===== src/rtl/cfg_pkg.sv =====
// Shared types and constants for the configuration-word serializer.
// Bit positions describe the 18-bit downstream configuration register layout.
package cfg_pkg;

  localparam int CFG_WIDTH = 18;

  localparam int DT_LSB          = 0;
  localparam int DT_MSB          = 4;
  localparam int SEL_GEN1_LSB    = 5;
  localparam int SEL_GEN1_MSB    = 6;
  localparam int SEL_GEN2_LSB    = 7;
  localparam int SEL_GEN2_MSB    = 8;
  localparam int OUT_SEL_EXT_LSB = 9;
  localparam int OUT_SEL_EXT_MSB = 12;
  localparam int INPUT_SEL       = 13;
  localparam int CLK_SEL         = 14;
  localparam int PS_SEL          = 15;
  localparam int PS3_SEL         = 16;
  localparam int ENABLE_OUT      = 17;

  typedef enum logic [2:0] {
    ST_INIT     = 3'd0,
    ST_IDLE     = 3'd1,
    ST_CLEAR    = 3'd2,
    ST_SHIFT_LO = 3'd3,
    ST_SHIFT_HI = 3'd4,
    ST_DONE     = 3'd5
  } cfg_state_e;

  function automatic int max_int(input int a, input int b);
    return (a > b) ? a : b;
  endfunction

  // One counter serves both the CLEAR and the half-period timing.
  function automatic int phase_cnt_width(input int clk_div, input int rst_cycles);
    return $clog2(max_int(clk_div, rst_cycles) + 1);
  endfunction

endpackage


===== src/rtl/cfg_phase_timer.sv =====
// Loadable down-counter; expired is high while the count sits at zero.
// Loading N-1 on a phase change makes the phase last exactly N cycles.
module cfg_phase_timer #(
  parameter int CNT_W = 3
) (
  input  logic             clk,
  input  logic             rst_n,
  input  logic             load,
  input  logic [CNT_W-1:0] load_val,
  output logic             expired
);

  logic [CNT_W-1:0] cnt_q;
  logic [CNT_W-1:0] cnt_d;

  always_comb begin
    cnt_d = cnt_q;
    if (load) begin
      cnt_d = load_val;
    end else if (cnt_q != '0) begin
      cnt_d = cnt_q - 1'b1;
    end
  end

  always_ff @(posedge clk or negedge rst_n) begin
    if (!rst_n) begin
      cnt_q <= '0;
    end else begin
      cnt_q <= cnt_d;
    end
  end

  assign expired = (cnt_q == '0);

endmodule


===== src/rtl/cfg_serializer.sv =====
// Serializes a parallel configuration word into the downstream shift register:
// SR_RST re-arm pulse, then WIDTH LSB-first bits on flop-driven SR_CLK/SR_DATA.
module cfg_serializer
  import cfg_pkg::*;
#(
  parameter int WIDTH      = CFG_WIDTH,
  parameter int CLK_DIV    = 4,
  parameter int RST_CYCLES = 2
) (
  input  logic             CLK,
  input  logic             RST_N,
  input  logic [WIDTH-1:0] cfg_word,
  input  logic             cfg_valid,
  output logic             cfg_ready,
  output logic             SR_CLK,
  output logic             SR_DATA,
  output logic             SR_RST,
  output logic             busy,
  output logic             done,
  output cfg_state_e       dbg_state
);

  // Handshake: a word transfers on any CLK edge where cfg_valid & cfg_ready are
  // both high; cfg_valid may be held, cfg_word need only be stable at that edge.

  localparam int IDX_W = (WIDTH > 1) ? $clog2(WIDTH) : 1;
  localparam int CNT_W = phase_cnt_width(CLK_DIV, RST_CYCLES);

  localparam logic [IDX_W-1:0] LAST_IDX   = IDX_W'(WIDTH - 1);
  localparam logic [CNT_W-1:0] CLEAR_LOAD = CNT_W'(RST_CYCLES - 1);
  localparam logic [CNT_W-1:0] PHASE_LOAD = CNT_W'(CLK_DIV - 1);

  cfg_state_e       state_q, state_d;
  logic [WIDTH-1:0] shadow_q, shadow_d;
  logic [IDX_W-1:0] idx_q, idx_d;

  logic sr_clk_q, sr_clk_d;
  logic sr_data_q, sr_data_d;
  logic sr_rst_q, sr_rst_d;
  logic cfg_ready_q, cfg_ready_d;
  logic busy_q, busy_d;
  logic done_q, done_d;

  logic             timer_load;
  logic [CNT_W-1:0] timer_val;
  logic             timer_expired;

  cfg_phase_timer #(
    .CNT_W (CNT_W)
  ) u_phase_timer (
    .clk      (CLK),
    .rst_n    (RST_N),
    .load     (timer_load),
    .load_val (timer_val),
    .expired  (timer_expired)
  );

  always_ff @(posedge CLK or negedge RST_N) begin
    if (!RST_N) begin
      state_q     <= ST_INIT;
      shadow_q    <= '0;
      idx_q       <= '0;
      sr_clk_q    <= 1'b0;
      sr_data_q   <= 1'b0;
      sr_rst_q    <= 1'b1;
      cfg_ready_q <= 1'b0;
      busy_q      <= 1'b0;
      done_q      <= 1'b0;
    end else begin
      state_q     <= state_d;
      shadow_q    <= shadow_d;
      idx_q       <= idx_d;
      sr_clk_q    <= sr_clk_d;
      sr_data_q   <= sr_data_d;
      sr_rst_q    <= sr_rst_d;
      cfg_ready_q <= cfg_ready_d;
      busy_q      <= busy_d;
      done_q      <= done_d;
    end
  end

  always_comb begin
    state_d  = state_q;
    shadow_d = shadow_q;
    idx_d    = idx_q;
    case (state_q)
      ST_INIT: begin
        state_d = ST_IDLE;
      end
      ST_IDLE: begin
        if (cfg_valid && cfg_ready_q) begin
          shadow_d = cfg_word;
          idx_d    = '0;
          state_d  = ST_CLEAR;
        end
      end
      ST_CLEAR: begin
        if (timer_expired) begin
          state_d = ST_SHIFT_LO;
        end
      end
      ST_SHIFT_LO: begin
        if (timer_expired) begin
          state_d = ST_SHIFT_HI;
        end
      end
      ST_SHIFT_HI: begin
        if (timer_expired) begin
          if (idx_q == LAST_IDX) begin
            state_d = ST_DONE;
          end else begin
            idx_d   = idx_q + 1'b1;
            state_d = ST_SHIFT_LO;
          end
        end
      end
      ST_DONE: begin
        state_d = ST_IDLE;
      end
      default: begin
        state_d = ST_INIT;
      end
    endcase
  end

  // Every state change starts a new phase, so the timer reloads on it.
  always_comb begin
    timer_load = (state_d != state_q);
    timer_val  = (state_d == ST_CLEAR) ? CLEAR_LOAD : PHASE_LOAD;
  end

  // Outputs decode the next state so they change on the same edge as the state.
  always_comb begin
    sr_rst_d    = (state_d == ST_INIT) || (state_d == ST_CLEAR);
    sr_clk_d    = (state_d == ST_SHIFT_HI);
    cfg_ready_d = (state_d == ST_IDLE);
    busy_d      = (state_d == ST_CLEAR) || (state_d == ST_SHIFT_LO) ||
                  (state_d == ST_SHIFT_HI) || (state_d == ST_DONE);
    done_d      = (state_d == ST_DONE);
    sr_data_d   = 1'b0;
    if (state_d == ST_SHIFT_LO) begin
      sr_data_d = shadow_q[idx_d];
    end else if (state_d == ST_SHIFT_HI) begin
      sr_data_d = sr_data_q;
    end
  end

  assign cfg_ready = cfg_ready_q;
  assign SR_CLK    = sr_clk_q;
  assign SR_DATA   = sr_data_q;
  assign SR_RST    = sr_rst_q;
  assign busy      = busy_q;
  assign done      = done_q;
  assign dbg_state = state_q;

endmodule


===== config.mk =====
export PLATFORM = ihp-sg13g2
export DESIGN_NAME = cfg_serializer
export DESIGN_NICKNAME = d
export VERILOG_FILES = /design/src/rtl/cfg_pkg.sv /design/src/rtl/cfg_phase_timer.sv /design/src/rtl/cfg_serializer.sv
export SDC_FILE = /design/constraint.sdc
export NUM_CORES = 1
export LEC_CHECK = 0
export ABC_AREA = 0
export BUFFER_PORTS_ARGS = -buffer_cell sg13g2_buf_4
export CAP_MARGIN = 10
export CORE_MARGIN = 17
export CORE_UTILIZATION = 50
export DETAILED_ROUTE_END_ITERATION = 10
export GPL_TIMING_DRIVEN = 0
export PLACE_DENSITY = 0.72
export SLEW_MARGIN = 10
export SYNTH_ARGS = -nofsm -noshare
export SYNTH_HDL_FRONTEND = slang
export SYNTH_SLANG_ARGS = --single-unit

===== constraint.sdc =====
create_clock -name CLK -period 3.1 [get_ports CLK]
set_input_delay 0.93 -clock CLK [delete_from_list [all_inputs] [get_ports CLK]]
set_output_delay 0.93 -clock CLK [all_outputs]
set_load 0.05 [all_outputs]

# Word-level counts from Yosys, hierarchy flattened
# Cells that the tools add are included.
# W data, S select, Z words.
dict set report classes {
  eq_ne 13
  reduce_logical 12
  mux 17
  order_cmp 1
  add_sub_neg 2
}
# operator count
set ops {}
lappend ops {{$mux W3} 7}
lappend ops {{$mux W5} 3}
lappend ops {{$pmux W3 S5} 1}
lappend ops {{$eq A3 B2 Y1 const B} 4}
lappend ops {{$eq A3 B3 Y1 const B} 4}
lappend ops {{$pmux W5 S2} 1}
lappend ops {{$logic_not A3 Y1} 3}
lappend ops {{$eq A3 B1 Y1 const B} 2}
lappend ops {{$lt A5 B6 Y1 const B} 1}
lappend ops {{$add A5 B1 Y5 const B} 1}
lappend ops {{$bmux W1 S5} 1}
lappend ops {{$eq A5 B5 Y1 const B} 1}
lappend ops {{$logic_or A1 B1 Y1} 4}
lappend ops {{$mux W1} 3}
lappend ops {{$ne A3 B3 Y1} 1}
lappend ops {{$reduce_bool A3 Y1} 1}
lappend ops {{$sub A3 B1 Y3 const B} 1}
lappend ops {{$mux W2} 1}
lappend ops {{$ne A2 B1 Y1 const B} 1}
lappend ops {{$reduce_and A2 Y1} 1}
lappend ops {{$reduce_bool A2 Y1} 1}
lappend ops {{$reduce_or A2 Y1} 1}
lappend ops {{$logic_and A1 B1 Y1} 1}
dict set report word_totals {
  word_cells 55
  input_bits 21
  reg_bits 35
}

# Depth between registers and ports, before layout
dict set report depth {
  ltp_word 8
  ltp_mapped 10
}

# Modules after synthesis
# A second synthesis with hierarchy kept.
dict set report unflattened {
  hier_cells 206
  hier_area_um2 3548.9
}
# mod instances area_per_inst_um2 cells_each seq_area_each_um2
set modules_own_cells {}
lappend modules_own_cells {cfg_serializer 1 3284.0 191 1567.6}
lappend modules_own_cells {cfg_phase_timer 1 264.9 15 147.0}

# Worst setup path after synthesis
# OpenSTA, ideal clock, no wires.
dict set report synth_timing {
  path_kind {input-to-reg}
  startpoint {input port cfg_valid}
  endpoint {register sr_data_q (netlist: SR_DATA)}
  path_stages 8
  t_required_ns 2.969
  setup_time_ns 0.131
  arrival_time_ns 1.821
  setup_slack_ns 1.148
  cell_sequence {nand2_1 nor3_1 nor3_1 a22oi_1 nor3_1 nor4_1 a221oi_1 nor3_1}
}
dict set report synth_via {
  elab_chain_cells 6
}
# element line
set synth_lines {}
lappend synth_lines {{from (decl)} cfg_serializer.sv:13} ;# input logic cfg_valid,
lappend synth_lines {{$logic_and A1 B1 Y1 *} cfg_serializer.sv:91} ;# if (cfg_valid && cfg_ready_q) begin
lappend synth_lines {{$mux W5} cfg_serializer.sv:91}
lappend synth_lines {{$pmux W5 S2} cfg_serializer.sv:86} ;# case (state_q)
lappend synth_lines {{$bmux W1 S5} cfg_serializer.sv:142} ;# sr_data_d = shadow_q[idx_d];
lappend synth_lines {{$mux W1 (implied by the code)} cfg_serializer.sv:142}
lappend synth_lines {{$mux W1} cfg_serializer.sv:141} ;# if (state_d == ST_SHIFT_LO) begin
lappend synth_lines {{to (signal assigned)} cfg_serializer.sv:74} ;# sr_data_q <= sr_data_d;
lappend synth_lines {{to (decl)} cfg_serializer.sv:38} ;# logic sr_data_q, sr_data_d;
# Mark *: on every way between the ends. The rest lies on a longest branch, timed or not. The select of a mux whose other input is x is not followed.
# A chain may end at the register's enable or synchronous reset.

# Worst setup path in the final report
dict set report layout_timing {
  startpoint {input port cfg_valid}
  endpoint {register shadow_q[15]}
}
dict set report layout_via {
  elab_chain_cells 2
}
# element line
set layout_lines {}
lappend layout_lines {{$logic_and A1 B1 Y1} cfg_serializer.sv:91}
lappend layout_lines {{$reduce_and A2 Y1 (no source line)} -}
lappend layout_lines {{to (signal assigned)} cfg_serializer.sv:71} ;# shadow_q <= shadow_d;
lappend layout_lines {{to (decl)} cfg_serializer.sv:34} ;# logic [WIDTH-1:0] shadow_q, shadow_d;
# Every way passes these cells.

==> flow_metrics.py <==
metrics = {
    "die": {
        "die_w_um": 119,
        "die_height_um": 119,
        "n_tap_cell": 0,
        "ioPinCount": 30,
        "core-area_mm2": 0.00667,
        "die_area_mm2": 0.0141,
        "placementRows": 21,
        "initial_utilization_pct": 53.9,
    },
    "timing": {
        "tightest_slew_ns": 0.399,
        "fanout_violations": 0,
        "final-setup-viol-count": 0,
        "slew_violations": 0,
        "slew_headroom_pct": 84.1,
        "fmax_ghz": 0.462,
        "rsz0062_at_grt": "false",
        "fin_crit_sh_pct": 69.9,
        "whs_ns": 0.323,
        "skew_ns": 0.00418,
        "post-route-min-period_ns": 2.17,
        "worst_slack_ns": 0.934,
        "hold_violations": 0,
        "tns_ns": 0,
    },
    "power": {
        "pwr-share-comb_pct": 2.6,
        "internal_power_mw": 0.705,
        "finalPower_mw": 0.821,
        "switchingPower_mw": 0.115,
        "switching_share_pct": 14.0,
        "power_leakage_nw": 172,
        "seqPwrFrac_pct": 70.9,
        "cellPowerDensity_mw_per_mm2": 192,
        "irDropWorstVdd_v": 0.00148,
        "power_frac_clock_pct": 26.5,
    },
    "yosys": {
        "synth_top_area_share_pct": 47.8,
        "syn_area_mm2": 0.00359,
        "postSynthCellCount": 219,
        "postSynthAreaPerCell_um2": 16.4,
        "yosysTopAreaCell": "dfrbpq_1",
        "synthTopCellsByArea": "dfrbpq_1, mux2_1, o21ai_1",
        "ys_ff_latch": 35,
        "synth_comb_area_leader": "simple AND/OR/NAND/NOR gates",
        "synth_compound_area_share_pct": 15.5,
        "ys.warnings.count": 1,
        "synth_fp_nets": 240,
        "synth_mux_area_share_pct": 9.65,
        "yosysSeqAreaShare_pct": 47.8,
        "synth-xor-area-share_pct": 0.404,
        "synth-simple-area-share_pct": 21.3,
        "synth_cell_type_count": 33,
    },
    "placed_design": {
        "placed_cell_area_mm2": 0.00411,
        "hpwl_um": 4990,
        "place_ws_ns": 0.706,
        "port_buffers": 29,
        "placedCellCount": 261,
        "gp_congestion": 0.474,
    },
    "final_layout": {
        "final_common_cell": "buf_4",
        "synthToLayoutAreaGrowth_pct": 18.7,
        "n_antenna_cell": 0,
        "final_util_pct": 63.9,
        "drive_gt1_share_pct": 18.5,
        "nets": 293,
        "fin_cells": 275,
        "most-common-layout-cells": "buf_4, dfrbpq_1, o21ai_1",
        "fillers": 350,
        "stdcell_area_mm2": 0.00426,
    },
    "cts": {
        "insertion_delay_ns": 0.23,
        "clkSinkCount": 35,
        "cts_buffer_depth": 2,
        "postCtsHoldBufs": 0,
        "htreeDepth": 3,
        "cts_tree": "done",
        "cts_inserted_buffers": 9,
        "cts_resized": 0,
        "clk_pin_slew_worst_paths_ns": 0.04,
        "post_cts.repair.setup_buffers": 0,
        "cts_root_buf": "buf_4",
    },
    "min_path": {
        "holdCritPathClass": "flip-flop to flip-flop",
    },
    "drt": {
        "drt_iter0_drc": 114,
        "drtPass1Iterations": 4,
        "postRouteWirelength_um": 6530,
        "drcViolationCount": 0,
        "wl_per_cell_um": 23.8,
        "num_vias": 1735,
        "viasPerCell": 6.31,
        "antenna_left": 0,
    },
    "grt": {
        "grt_pass1_vias": 1806,
        "grt_usage_pct": 6.94,
        "grt_pass1_wl_um": 10800,
        "grt_max_degree": 9,
        "overflow": 0,
        "antenna_found_initial": 0,
    },
    "critical_path": {
        "cp.arrival_ns": 2.28,
        "critPathMaxFanout": 8,
        "required_ns": 3.21,
        "end_kind": "flip-flop",
        "start_kind": "input pin",
        "crit_type": "input pin to flip-flop",
    },
    "outcome": {
        "status": "finished clean",
    },
    "flow_run": {
        "drv_cap": 0,
    },
}
-- power groups by stage --
stage | clock network [mW] | logic (mW) | registers, mW
6_report | 0.218 | 0.0210 | 0.582
5_1_grt | 0.242 | 0.0229 | 0.581
4_1_cts | 0.221 | 0.0213 | 0.582
3_5_place_dp | 0 | 0.0212 | 0.588
3_3_place_gp | 0 | 0.0190 | 0.588
2_1_floorplan | 0 | 0.0000229 | 0.589
-- sequential cells by signal, summed over array words and instances, names as in the netlist, 3 cells and up --
| name | count |
|---|---|
| dbg_state | 3 |
| idx_q | 5 |
| shadow_q | 18 |
| u_phase_timer.cnt_q | 3 |
-- synth_stat cells --
cell      instances
buf_8             1
and2_1            1
nor4_1            4
nand2_1          16
nor2_2            2
inv_1            18
nand3b_1          1
nor2_1           15
a221oi_1          7
xnor2_1           1
mux4_1            1
or3_1             1
nor2b_2           2
buf_2             3
nand2b_1          6
or4_1             1
mux2_1           17
inv_2             1
and3_1            2
a22oi_1           7
a21oi_1          14
nor3_1            8
nand2b_2          1
buf_4             1
a21o_1            2
nor3_2            2
dfrbpq_1         35
nand3_1           9
nand4_1           6
nor2b_1           5
buf_1             3
o21ai_1          25
or2_1             1
-- final cells by class --
type / instances / area [um2] / share of cell area (%)
inverters: 19 / 105 / 2.47
flip-flops and latches: 35 / 1710 / 40.2
repair buffers: 42 / 515 / 12.1
clock buffers: 9 / 131 / 3.06
clock inverters: 5 / 27.2 / 0.638
multi-input cells: 157 / 1680 / 39.5
plain buffers: 8 / 87.1 / 2.04
-- kinds of logic after synthesis --
logic type | after synthesis
muxes | 18
DFF | 35
AOI/OAI and AO/OA | 55
and+or+nand+nor | 83
buffers and inverters | 27
xor gates and xnor gates | 1
-- final timing paths --
kind	startpoint	end	slack [ns]	cells past startpoint
setup / recovery	cfg_valid	shadow_q[15]	0.93	8
hold / removal	u_phase_timer.cnt_q[2]	u_phase_timer.cnt_q[2]	0.32	2
setup reg to reg	dbg_state[1]	shadow_q[15]	1.30	8
hold reg to reg	u_phase_timer.cnt_q[2]	u_phase_timer.cnt_q[2]	0.32	2
max in group asynchronous	RST_N	shadow_q[1]	1.38	4
min in group asynchronous	RST_N	shadow_q[15]	1.15	2
-- worst max-delay path, stage by stage --
cell,delay [ns]
buf_4,0.07
nand2_1,0.08
nor3_1,0.27
buf_1,0.17
buf_1,0.23
buf_1,0.15
buf_1,0.18
mux2_1,0.19
-- layer usage --
| layer | routed length (um) | part of all wire, % | global-route usage [%] | vias up |
|---|---|---|---|---|
| Metal5 | 0 | 0 | 0 | - |
| Metal4 | 107 | 1.6 | 0.0336 | 0 |
| Metal3 | 3060 | 47 | 11.0 | 24 |
| Metal2 | 3370 | 52 | 17.5 | 788 |
| Metal1 | - | - | - | 923 |
(Power assumes the default switching activity.)
